`config.mk`:
```
export PLATFORM = ihp-sg13g2
export DESIGN_NAME = reg_sequencer
export DESIGN_NICKNAME = d
export VERILOG_FILES = /design/src/rtl/reg_sequencer.sv
export SDC_FILE = /design/constraint.sdc
export NUM_CORES = 1
export LEC_CHECK = 0
export BUFFER_PORTS_ARGS = -buffer_cell sg13g2_buf_2
export CORE_MARGIN = 20
export CORE_UTILIZATION = 35
export DETAILED_ROUTE_END_ITERATION = 8
export GPL_TIMING_DRIVEN = 0
export PLACE_DENSITY_LB_ADDON = 0.25
export SYNTH_ARGS = -nofsm -noshare
export SYNTH_HDL_FRONTEND = slang
export SYNTH_SLANG_ARGS = --single-unit
```
`constraint.sdc`:
```
create_clock -name clk -period 2 [get_ports clk]
set_input_delay 0 -clock clk [delete_from_list [all_inputs] [get_ports clk]]
set_output_delay 0 -clock clk [all_outputs]
set_load 0.02 [all_outputs]
```
`src/rtl/reg_sequencer.sv`:
```
// Sequencer for the 4-bit calculator: turns one accepted command into per-cycle X/Y/Z opcodes and a ULA select.
// Latency from acceptance to done: NOP/illegal 1, CLR/MOVZ 2, ALU 4, shifts count+1; every output is registered.
// Backpressure: busy stays high through the DONE cycle, and start is ignored (not queued) while busy.
module reg_sequencer (
    input  logic       clk,
    input  logic       rst_n,
    input  logic       start,
    input  logic [2:0] cmd,
    input  logic [1:0] op_sel,
    input  logic [1:0] count,
    output logic       busy,
    output logic       done,
    output logic       err,
    output logic [3:0] tx,
    output logic [3:0] ty,
    output logic [3:0] tz,
    output logic [1:0] ula_sel
);
    localparam logic [3:0] HOLD   = 4'd0;
    localparam logic [3:0] LOAD   = 4'd1;
    localparam logic [3:0] SHIFTR = 4'd2;
    localparam logic [3:0] SHIFTL = 4'd3;
    localparam logic [3:0] CLEAR  = 4'd4;

    typedef enum logic [2:0] {IDLE, LDX, LDY, LDZ, CLR, SHIFT, DONE} state_t;

    state_t     state, state_nxt;
    logic [1:0] cnt, cnt_nxt;
    logic [1:0] op_q, op_nxt;
    logic       shl_q, shl_nxt;
    logic       busy_nxt, done_nxt, err_nxt;
    logic [3:0] tx_nxt, ty_nxt, tz_nxt;
    logic [1:0] ula_nxt;

    always_ff @(posedge clk or negedge rst_n) begin
        if (!rst_n) begin
            state   <= IDLE;
            cnt     <= 2'd0;
            op_q    <= 2'd0;
            shl_q   <= 1'b0;
            busy    <= 1'b0;
            done    <= 1'b0;
            err     <= 1'b0;
            tx      <= HOLD;
            ty      <= HOLD;
            tz      <= HOLD;
            ula_sel <= 2'd0;
        end else begin
            state   <= state_nxt;
            cnt     <= cnt_nxt;
            op_q    <= op_nxt;
            shl_q   <= shl_nxt;
            busy    <= busy_nxt;
            done    <= done_nxt;
            err     <= err_nxt;
            tx      <= tx_nxt;
            ty      <= ty_nxt;
            tz      <= tz_nxt;
            ula_sel <= ula_nxt;
        end
    end

    always_comb begin
        state_nxt = state;
        cnt_nxt   = cnt;
        op_nxt    = op_q;
        shl_nxt   = shl_q;
        err_nxt   = 1'b0;
        case (state)
            IDLE: begin
                if (start) begin
                    op_nxt  = op_sel;
                    cnt_nxt = count;
                    shl_nxt = (cmd == 3'b100);
                    case (cmd)
                        3'b000:         state_nxt = DONE;
                        3'b001:         state_nxt = CLR;
                        3'b010:         state_nxt = LDX;
                        3'b011, 3'b100: state_nxt = (count == 2'd0) ? DONE : SHIFT;
                        3'b101:         state_nxt = LDZ;
                        default: begin
                            state_nxt = DONE;
                            err_nxt   = 1'b1;
                        end
                    endcase
                end
            end
            LDX:  state_nxt = LDY;
            LDY:  state_nxt = LDZ;
            LDZ:  state_nxt = DONE;
            CLR:  state_nxt = DONE;
            SHIFT: begin
                // Leave once the decremented count reaches zero: exactly count shift cycles.
                cnt_nxt = cnt - 2'd1;
                if (cnt == 2'd1)
                    state_nxt = DONE;
            end
            DONE:    state_nxt = IDLE;
            default: state_nxt = IDLE;
        endcase

        // Outputs are decoded from the next state so they register alongside it.
        busy_nxt = (state_nxt != IDLE);
        done_nxt = (state_nxt == DONE);
        tx_nxt   = HOLD;
        ty_nxt   = HOLD;
        tz_nxt   = HOLD;
        ula_nxt  = 2'd0;
        case (state_nxt)
            LDX:   tx_nxt = LOAD;
            LDY: begin
                ty_nxt  = LOAD;
                ula_nxt = op_nxt;
            end
            LDZ:   tz_nxt = LOAD;
            CLR: begin
                tx_nxt = CLEAR;
                ty_nxt = CLEAR;
                tz_nxt = CLEAR;
            end
            SHIFT: tz_nxt = shl_nxt ? SHIFTL : SHIFTR;
            default: ;
        endcase
    end
endmodule

```
`ihp-sg13g2_excerpts/config.mk`:
```
# Excerpt of ihp-sg13g2/config.mk
# A value set with ?= is a default, which the design's own settings replace.
export DONT_USE_CELLS += \
sg13g2_lgcp_1 \
sg13g2_sighold \
sg13g2_slgcp_1 \
sg13g2_dfrbp_2
export IO_PLACER_V ?= Metal2
export IO_PLACER_H ?= Metal3
export CORE_MARGIN ?= 17.5
export PLACE_DENSITY ?= 0.65
export MIN_ROUTING_LAYER    ?= Metal2
export MAX_ROUTING_LAYER    ?= Metal5
```
`ihp-sg13g2_excerpts/tech.lef`:
```
# Excerpt of ihp-sg13g2/lef/sg13g2_tech.lef
LAYER Metal1
  TYPE ROUTING ;
  DIRECTION HORIZONTAL ;
  PITCH 0.42 ;
  WIDTH 0.16 ;
END Metal1
LAYER Metal2
  TYPE ROUTING ;
  DIRECTION VERTICAL ;
  PITCH 0.48 ;
  WIDTH 0.20 ;
END Metal2
LAYER Metal3
  TYPE ROUTING ;
  DIRECTION HORIZONTAL ;
  PITCH 0.42 ;
  WIDTH 0.20 ;
END Metal3
LAYER Metal4
  TYPE ROUTING ;
  DIRECTION VERTICAL ;
  PITCH 0.48 ;
  WIDTH 0.20 ;
END Metal4
LAYER Metal5
  TYPE ROUTING ;
  DIRECTION HORIZONTAL ;
  PITCH 0.42 ;
  WIDTH 0.20 ;
END Metal5
# Excerpt of ihp-sg13g2/lef/sg13g2_stdcell.lef
SITE CoreSite
  CLASS CORE ;
  SIZE 0.48 BY 3.78 ;
END CoreSite
```
`ihp-sg13g2_excerpts/setRC.tcl`:
```
# Excerpt of ihp-sg13g2/setRC.tcl
# Resistance in kohm and capacitance in pF, per um of wire. Final timing uses extracted values instead.
set_layer_rc -layer Metal2 -resistance 2.53519E-03 -capacitance 1.69121E-04
set_layer_rc -layer Metal3 -resistance 1.54329E-03 -capacitance 1.82832E-04
set_layer_rc -layer Metal4 -resistance 6.31424E-04 -capacitance 1.66454E-04
set_layer_rc -layer Metal5 -resistance 6.84051E-04 -capacitance 8.57431E-05
set_wire_rc -signal -resistance 2.07259E-03 -capacitance 1.73072E-04
set_wire_rc -clock -resistance 2.48603E-03 -capacitance 1.44812E-04
```
`ihp-sg13g2_excerpts/cells.lib`:
```
/* Excerpt of the cell library that the flow read, with its values unchanged. Cells: for some kinds
   of gate, the type with the most total area after synthesis. It also covers part of the worst
   setup path after layout. Some of that path's arcs have their delay table, in full. Further tables
   are examples, with their first few index points only. Everything else is left out. */
/* ihp-sg13g2/lib/sg13g2_stdcell_typ_1p20V_25C.lib */
library (sg13g2_stdcell_typ_1p20V_25C) {
  delay_model : table_lookup;
  capacitive_load_unit (1,pf);
  leakage_power_unit : "1pW";
  time_unit : "1ns";
  voltage_unit : "1V";
  input_threshold_pct_fall : 50;
  input_threshold_pct_rise : 50;
  nom_temperature : 25;
  nom_voltage : 1.2;
  output_threshold_pct_fall : 50;
  output_threshold_pct_rise : 50;
  slew_lower_threshold_pct_fall : 20;
  slew_lower_threshold_pct_rise : 20;
  slew_upper_threshold_pct_fall : 80;
  slew_upper_threshold_pct_rise : 80;
  operating_conditions (sg13g2_stdcell_typ_1p20V_25C) {
    process : 1;
    temperature : 25;
    voltage : 1.2;
  }
  lu_table_template (TIMING_DELAY_7x7ds1) {
    variable_1 : input_net_transition;
    variable_2 : total_output_net_capacitance;
  }
  power_lut_template (passive_POWER_7x1ds1) {
    variable_1 : input_transition_time;
  }
  cell (sg13g2_and3_1) {
    area : 12.7008;
    pin (X) {
      direction : "output";
      function : "(A*B*C)";
      max_capacitance : 0.3;
      timing () {
        related_pin : "C";
        timing_sense : positive_unate;
        timing_type : combinational;
        cell_rise (TIMING_DELAY_7x7ds1) {
          index_1 ("0.0186, 0.0966, 0.174, 0.3294, 0.6408, 1.263, 2.5074");
          index_2 ("0.001, 0.0234, 0.039, 0.0648, 0.108, 0.18, 0.3");
          values ( \
            "0.102966, 0.178324, 0.22243, 0.294124, 0.413739, 0.612853, 0.944214", \
            "0.132, 0.208011, 0.252019, 0.323793, 0.443281, 0.642261, 0.973695", \
            "0.152779, 0.230248, 0.274508, 0.346346, 0.466001, 0.665074, 0.997022", \
            "0.18448, 0.264937, 0.309197, 0.381143, 0.500783, 0.699853, 1.03113", \
            "0.230182, 0.31692, 0.361601, 0.433694, 0.553215, 0.752401, 1.08406", \
            "0.288852, 0.39, 0.4359, 0.508476, 0.62829, 0.827051, 1.15799", \
            "0.366046, 0.489932, 0.541633, 0.617824, 0.73948, 0.938305, 1.27002" \
          );
        }
      }
    }
    pin (A) {
      direction : "input";
      capacitance : 0.00253572;
      rise_capacitance : 0.0025286;
      fall_capacitance : 0.00254283;
    }
    pin (B) {
      direction : "input";
      capacitance : 0.00251441;
      rise_capacitance : 0.00255653;
      fall_capacitance : 0.00247229;
    }
    pin (C) {
      direction : "input";
      capacitance : 0.00252248;
      rise_capacitance : 0.00257661;
      fall_capacitance : 0.00246835;
    }
  }
  cell (sg13g2_buf_1) {
    area : 7.2576;
    cell_leakage_power : 110.317;
    pin (X) {
      direction : "output";
      function : "A";
      max_capacitance : 0.3;
    }
    pin (A) {
      direction : "input";
      capacitance : 0.00226339;
      rise_capacitance : 0.00229273;
      fall_capacitance : 0.00223405;
    }
  }
  cell (sg13g2_dfrbpq_1) {
    area : 48.9888;
    cell_leakage_power : 510.516;
    pin (Q) {
      direction : "output";
      function : "IQ";
      max_capacitance : 0.3;
      timing () {
        related_pin : "CLK";
        timing_sense : non_unate;
        timing_type : rising_edge;
        cell_fall (TIMING_DELAY_7x7ds1) {
          index_1 ("0.0186, 0.0966, 0.174, 0.3294, 0.6408, 1.263, 2.5074");
          index_2 ("0.001, 0.0234, 0.039, 0.0648, 0.108, 0.18, 0.3");
          values ( \
            "0.154285, 0.209118, 0.243731, 0.300859, 0.396453, 0.555453, 0.820278", \
            "0.191894, 0.246853, 0.281603, 0.338701, 0.434144, 0.593605, 0.857955", \
            "0.217177, 0.272107, 0.306819, 0.363899, 0.459339, 0.618299, 0.883161", \
            "0.253708, 0.308658, 0.343414, 0.400468, 0.495945, 0.654813, 0.919667", \
            "0.304544, 0.359502, 0.394272, 0.451322, 0.546755, 0.705678, 0.97054", \
            "0.373717, 0.428682, 0.463415, 0.520528, 0.615938, 0.774976, 1.03977", \
            "0.460282, 0.51517, 0.549932, 0.607023, 0.702482, 0.861511, 1.12629" \
          );
        }
      }
    }
    pin (CLK) {
      direction : "input";
      capacitance : 0.00276968;
      rise_capacitance : 0.00296935;
      fall_capacitance : 0.00253673;
      internal_power () {
        rise_power (passive_POWER_7x1ds1) {
          index_1 ("0.0186, 0.0966, 0.174");
          values ( \
            "0.0110468, 0.0106605, 0.0106869" \
          );
        }
      }
    }
    pin (D) {
      direction : "input";
      capacitance : 0.00141962;
      rise_capacitance : 0.00140953;
      fall_capacitance : 0.00142972;
    }
    pin (RESET_B) {
      direction : "input";
      capacitance : 0.00508666;
      rise_capacitance : 0.00509659;
      fall_capacitance : 0.00507838;
    }
    ff (IQ,IQN) {
      clear : "RESET_B'";
      clocked_on : "CLK";
      next_state : "D";
    }
  }
  cell (sg13g2_dlygate4sd3_1) {
    area : 16.3296;
    pin (X) {
      direction : "output";
      function : "A";
      max_capacitance : 0.3;
      timing () {
        related_pin : "A";
        timing_sense : positive_unate;
        timing_type : combinational;
        cell_rise (TIMING_DELAY_7x7ds1) {
          index_1 ("0.0186, 0.0966, 0.174, 0.3294, 0.6408, 1.263, 2.5074");
          index_2 ("0.001, 0.0234, 0.039, 0.0648, 0.108, 0.18, 0.3");
          values ( \
            "0.345051, 0.422955, 0.467798, 0.540285, 0.660611, 0.859992, 1.19218", \
            "0.385669, 0.463611, 0.508373, 0.581009, 0.70106, 0.900757, 1.23277", \
            "0.415674, 0.493533, 0.53849, 0.610883, 0.731079, 0.930462, 1.26296", \
            "0.461351, 0.539393, 0.584227, 0.656789, 0.776793, 0.976513, 1.30874", \
            "0.528205, 0.60632, 0.651133, 0.723748, 0.843957, 1.04332, 1.37549", \
            "0.623385, 0.701443, 0.746487, 0.818748, 0.938895, 1.13876, 1.4709", \
            "0.743936, 0.822147, 0.867085, 0.939523, 1.05976, 1.25922, 1.59155" \
          );
        }
      }
    }
    pin (A) {
      direction : "input";
      capacitance : 0.00150175;
      rise_capacitance : 0.00148316;
      fall_capacitance : 0.00152035;
    }
  }
  cell (sg13g2_mux2_2) {
    area : 19.9584;
    cell_leakage_power : 309.292;
    pin (X) {
      direction : "output";
      function : "(!S*A0)+(S*A1)";
      max_capacitance : 0.6;
    }
    pin (A0) {
      direction : "input";
      capacitance : 0.00277208;
      rise_capacitance : 0.00281155;
      fall_capacitance : 0.0027326;
    }
    pin (A1) {
      direction : "input";
      capacitance : 0.00287527;
      rise_capacitance : 0.00291488;
      fall_capacitance : 0.00283566;
    }
    pin (S) {
      direction : "input";
      capacitance : 0.00504218;
      rise_capacitance : 0.0050886;
      fall_capacitance : 0.00499575;
    }
  }
  cell (sg13g2_nor2b_1) {
    area : 9.072;
    cell_leakage_power : 130.258;
    pin (Y) {
      direction : "output";
      function : "!(A+!B_N)";
      max_capacitance : 0.3;
    }
    pin (A) {
      direction : "input";
      capacitance : 0.00292348;
      rise_capacitance : 0.00299738;
      fall_capacitance : 0.00284958;
    }
    pin (B_N) {
      direction : "input";
      capacitance : 0.00226593;
      rise_capacitance : 0.00229613;
      fall_capacitance : 0.00223574;
    }
  }
}
```
* Word level (Yosys, flattened, before mapping) *
Cells that the tools add are included.
Widths: inputs -> output; s select.

cells by class
  $add $sub $neg = 1
  eq/ne operators = 18
  multiplexer cells = 19
  reduce and logical (&&, ||, !) cells = 9

operators with widths
  kind                 number
  $eq 3x3->1 const B   7
  $eq 3x2->1 const B   6
  $pmux 3 s5           1
  $pmux 3 s2           2
  $pmux 3 s4           1
  $mux 2               5
  $eq 3x1->1 const B   3
  $pmux 3 s3           1
  $logic_not 3->1      2
  $mux 1               6
  $mux 3               2
  $reduce_or 6->1      1
  $pmux 2 s2           1
  $reduce_or 2->1      2
  $reduce_bool 3->1    1
  $eq 2x1->1 const B   1
  $logic_not 2->1      1
  $ne 2x2->1 const B   1
  $reduce_and 2->1     1
  $reduce_bool 2->1    1
  $sub 2x1->2 const B  1

storage, ports and cells
  register bits after elaboration = 25
  input bits = 10
  output and inout bits = 17
  logic and storage cells = 58

* Depth between registers and ports, before layout *
  depth after elaboration = 7
  depth in mapped cells = 6
  mapped depth without buffers = 6

* Worst setup path before layout *
Ideal clock, no wire load.

  path type = reg2reg
  start = register state[2]
  end = register tz[0]
  setup time = 128 ps
  arrival = 830 ps
  data required time = 1872 ps
  setup slack = 1042 ps
  cell stages (with the launch flop) = 6
  path buffers = 1
  clock period less this slack = 958 ps
  cell sequence = dfrbpq_1 buf_8 nor4_2 mux2_2 nand2_2 a21oi_2

on the way
  elaborated cells between the ends (all ways) = 16
  classes of those cells = 8 x eq/ne; 6 x mux; 2 x reduce/logical

RTL lines
  item                    line  text
  from (decl)             27    state_t state, state_nxt;
  from (signal assigned)  49    state <= state_nxt;
  $logic_not 3->1         69    case (state)
  $mux 1                  69
  named net shl_nxt       30    logic shl_q, shl_nxt;
  $mux 1                  121   SHIFT: tz_nxt = shl_nxt ? SHIFTL : SHIFTR;
  $pmux 3 s3              109   case (state_nxt)
  named net tz_nxt[0]     32    logic [3:0] tx_nxt, ty_nxt, tz_nxt;
  to (signal assigned)    58    tz <= tz_nxt;
  to (decl)               16    output logic [3:0] tz,

The timed path passes the listed nets, and every way through them passes these cells.
A chain may end at the register's enable or synchronous reset.

* Worst setup path in the final report *
  start = register state[1]
  end = register err

on the way
  word-level cells in the longest chain between the ends = 2

ends and longest elaborated chain
  item                  line  text
  $logic_not 3->1       69
  $mux 1                69
  named net err_nxt     31    logic busy_nxt, done_nxt, err_nxt;
  to (signal assigned)  55    err <= err_nxt;
  to (decl)             13    output logic err,

The timed path passes the listed nets, and every way through them passes these cells.

* Cells and area after synthesis, for the excerpt's cell types *
cells by type
  cell type         number  total area (um^2)
  dfrbpq_1          18      881.8
  nor2b_1           8       72.6
  mux2_2            3       59.9
  buf_1             7       50.8
  and3_1            1       12.7
  other types (22)  48      457.2
  total             85      1534.9

* Slew, load and delay along the final worst setup path *
With extracted wires. A load is pins plus wire; the timer also models wire resistance, so a delay can differ from the table's value at that load.

start of the path
  path type = reg2reg
  launch clock arrival = 0.1914 ns

arcs
  cell type      pins      edges         wire delay to the input (ns)  input slew (ns)  fanout  load (pF)  cell delay (ns)  arrival at the output (ns)
  dfrbpq_1       CLK -> Q  rise -> fall  0.0000                        0.0623           6       0.0270     0.2379           0.4292
  nor4_2         B -> Y    fall -> rise  0.0004                        0.0884           7       0.0399     0.3632           0.7928
  and3_1         C -> X    rise -> rise  0.0007                        0.3788           1       0.0025     0.1972           0.9907
  dlygate4sd3_1  A -> X    rise -> rise  0.0000                        0.0364           1       0.0021     0.3582           1.3489

end of the path
  arrival = 1.3489 ns
  data required time = 2.0758 ns
  setup slack = 0.7268 ns

==> results.cfg <==
[routing]
vias = 653
detail_route.vias_per_cell = 5.18
drc_errors = 0
initialDrtViolationCount = 37
antenna_left = 0
final_routed_wirelength_across_all_metal_layers_mm = 2.61
wl_per_cell_um = 20.7
firstDrtPassIters = 6

[setup_path]
cp_data_arrival_time_ns = 1.35
critical_path.reg2reg.startpoint = state[1]$_DFF_PN0_
path_cells = nor4_2 -> and3_1 -> dlygate4sd3_1
cp_slowest_cell = sg13g2_nor4_2
crit-reg2reg-capture = err$_DFF_PN0_
criticalPathCategory = flip-flop to flip-flop
critical_path_peak_fanout = 7
critPathBufInv = 1
critPathCaptureType = flip-flop
timing.reg2reg.worst_path_depth = 3
required_time_at_the_endpoint_of_the_critical_path_ns = 2.08
worstSetupStartpointType = flip-flop
worst-r2r-setup-slack_ns = 0.73
cp_slowest_stage_delay_ns = 0.36
crit_family = simple AND/OR/NAND/NOR gates

[synth]
yosys.area.top_type_share_pct = 57.4
netlist_instances = 85
yosys_warnings = 1
synth_seq_area_share_pct = 57.4
syn_avg_cell_area_sq_um = 18.1
yosys_cell_types = 27
synth_seq_cells = 18
yosys-top-cells-area = sg13g2_dfrbpq_1, sg13g2_nor2b_1, sg13g2_mux2_2
syn-cell-area_sq_mm = 0.00153
synth_top_area_cell = sg13g2_dfrbpq_1

[timing]
skew_ns = 0.00947
setup_viol = 0
number_of_hold_slack_violations_in_the_final_timing_report = 0
timing.setup.tns_ns = 0
timing.final.crit_period_ns = 1.27
timing.final.ws_setup_ns = 0.727
fanout_violations = 0
fmaxAchievable_mhz = 785
worst_pin_slew_ns = 0.379
timing.final.crit_share_pct = 63.7
worst_slew_margin_rel_pct = 84.9
rsz0062_at_grt = no
maxSlewViolCount = 0

[clock_network]
cts_made_buffers = 5
cts_root_buf = sg13g2_buf_2
cts_tree = done
max-clock-path-buffers = 2
cts_htree_levels = 2
cts.sinks = 18
cts.clk_slew.worst_paths_ns = 0.06
clock_latency_ns = 0.19

[floorplanning]
die_area_sq_mm = 0.0113
initial_utilization_pct = 38.6
placeableCoreArea_sq_mm = 0.00398
design.portCount = 27
die_w_um = 106
tapCellCount = 0
fp.dieH_um = 106
num_rows = 16

[hold_path]
hold_path_end = cnt[1]$_DFFE_PN0P_
whs_path_depth = 4
worst_hold_path_type = input pin to flip-flop
worst_hold_launch = count[1]

[global_route]
grt_util_all_layers_pct = 3.58
grt_first_pass_wirelength_mm = 4.09
pin_count_of_the_biggest_net_entering_global_routing = 9
grt_antenna_before_repair = 0
grt_pass1_vias = 711
gr-total-overflow = 0

[placement]
hpwl_mm = 2.06
port-buffer-count = 21
routability_cong = 0.493
placedCellCount = 114
place_ws_ns = 0.905

[power]
p_leak_nw = 137
p_total_w = 0.00123
power_density_mw_per_mm2 = 639
max-vdd-ir-drop_mv = 2.34

[status]
outcome = completed

[final_layout]
regArea_sq_um = 882
layout_commonest_cell = sg13g2_buf_2
antenna_cells_inserted = 0
fin_cells = 126
fillers = 246
layout.cells.most_common_list = sg13g2_buf_2, sg13g2_dfrbpq_1, sg13g2_buf_1, sg13g2_inv_1, sg13g2_nor2b_1
post_route_cells_drive_above_1_share_pct = 27.8
multi_input_comb_area_sq_um = 524
areaGrowthSynthToFinish_pct = 25.2
nets = 136

[job]
max-cap-violations = 0
==> final cells by class <==
cell class | count | share of cell area [%]
clock buffers | 5 | 2.36
tie cells | 5 | 1.89
clock inverters | 2 | 0.567
inverters | 8 | 2.46
flip-flops and latches | 18 | 45.9
multi-input cells | 50 | 27.3
plain buffers | 8 | 3.87
repair buffers | 30 | 15.7
==> stage by stage <==
step	util [%]	hold WS [ns]	instance area [sq um]
after floorplan	-	0.0905	1560
after global placement	44.1	0.182	1750
after detailed placement	44.8	0.183	1780
after CTS	47.1	0.00215	1870
after global routing	48.3	0.0424	1920
final	48.3	0.0545	1920
==> metal layers <==
layer / part of all wire (%) / wire length (um) / track usage, %
Metal2: 48 / 1260 / 7.78
Metal3: 50 / 1300 / 6.65
Metal4: 1.8 / 47 / 0
Metal5: 0 / 0 / 0
==> worst min-delay path, delay by kind of cell <==
family | cells | cell delay [ns]
AOI/OAI and AO/OA | 1 | 0.06
and+or+nand+nor | 1 | 0.07
buffers and inverters | 2 | 0.09
==> Yosys cell counts <==
master	number
sg13g2_a21o_1	1
sg13g2_a21oi_1	5
sg13g2_a21oi_2	1
sg13g2_a221oi_1	1
sg13g2_a22oi_1	2
sg13g2_and2_1	4
sg13g2_and3_1	1
sg13g2_buf_1	7
sg13g2_buf_8	1
sg13g2_dfrbpq_1	18
sg13g2_inv_1	6
sg13g2_inv_2	2
sg13g2_mux2_1	1
sg13g2_mux2_2	3
sg13g2_nand2_1	3
sg13g2_nand2_2	1
sg13g2_nand2b_1	1
sg13g2_nand3_1	2
sg13g2_nand3b_1	1
sg13g2_nor2_1	5
sg13g2_nor2b_1	8
sg13g2_nor3_1	4
sg13g2_nor4_2	1
sg13g2_o21ai_1	3
sg13g2_or2_1	1
sg13g2_or3_1	1
sg13g2_tielo	1
==> where the power goes <==
part | switching [W] | total [W] | internal (W)
clock | 0.0000795 | 0.000132 | 0.0000527
sequential | 0.0000430 | 0.000718 | 0.000675
combinational | 0.000201 | 0.000378 | 0.000177
==> sequential cells by signal, indices dropped and copies added (netlist names) <==
name and flops:
done 1, cnt 2, ty 2, state 3, shl_q 1, tz 2
err 1, ula_sel 2, busy 1, tx 1, op_q 2
==> worst max path at each step <==
| stage | start | to | slack [ns] | cells past startpoint |
|---|---|---|---|---|
| 2_1_floorplan | state[2]$_DFF_PN0_ | tz[0]$_DFF_PN0_ | 1.04 | 5 |
| 3_3_place_gp | state[2]$_DFF_PN0_ | tz[0]$_DFF_PN0_ | 0.92 | 5 |
| 5_1_grt | state[1]$_DFF_PN0_ | err$_DFF_PN0_ | 0.63 | 3 |
| 4_1_cts | state[1]$_DFF_PN0_ | err$_DFF_PN0_ | 0.70 | 3 |
| 3_5_place_dp | state[2]$_DFF_PN0_ | ty[2]$_DFF_PN0_ | 0.90 | 7 |
| 6_report | state[1]$_DFF_PN0_ | err$_DFF_PN0_ | 0.73 | 3 |
==> timing repair <==
| action | CTS | global route |
|---|---|---|
| hold buffers | 2 | 3 |
| gates resized for setup | 0 | 0 |
| hold endpoints to repair | 1 | 3 |
| setup buffers | 0 | 0 |
==> logic make-up (layout without fill, tap and decap cells) <==
logic type	after synthesis	count (layout)	synth area share [%]
compound gates	13	13	8.86
buf+inv	16	53	7.92
mux	4	4	5.08
flops	18	18	57.4
other cells	1	5	0.473
simple gates	33	33	20.2
(Power assumes the default switching activity.)
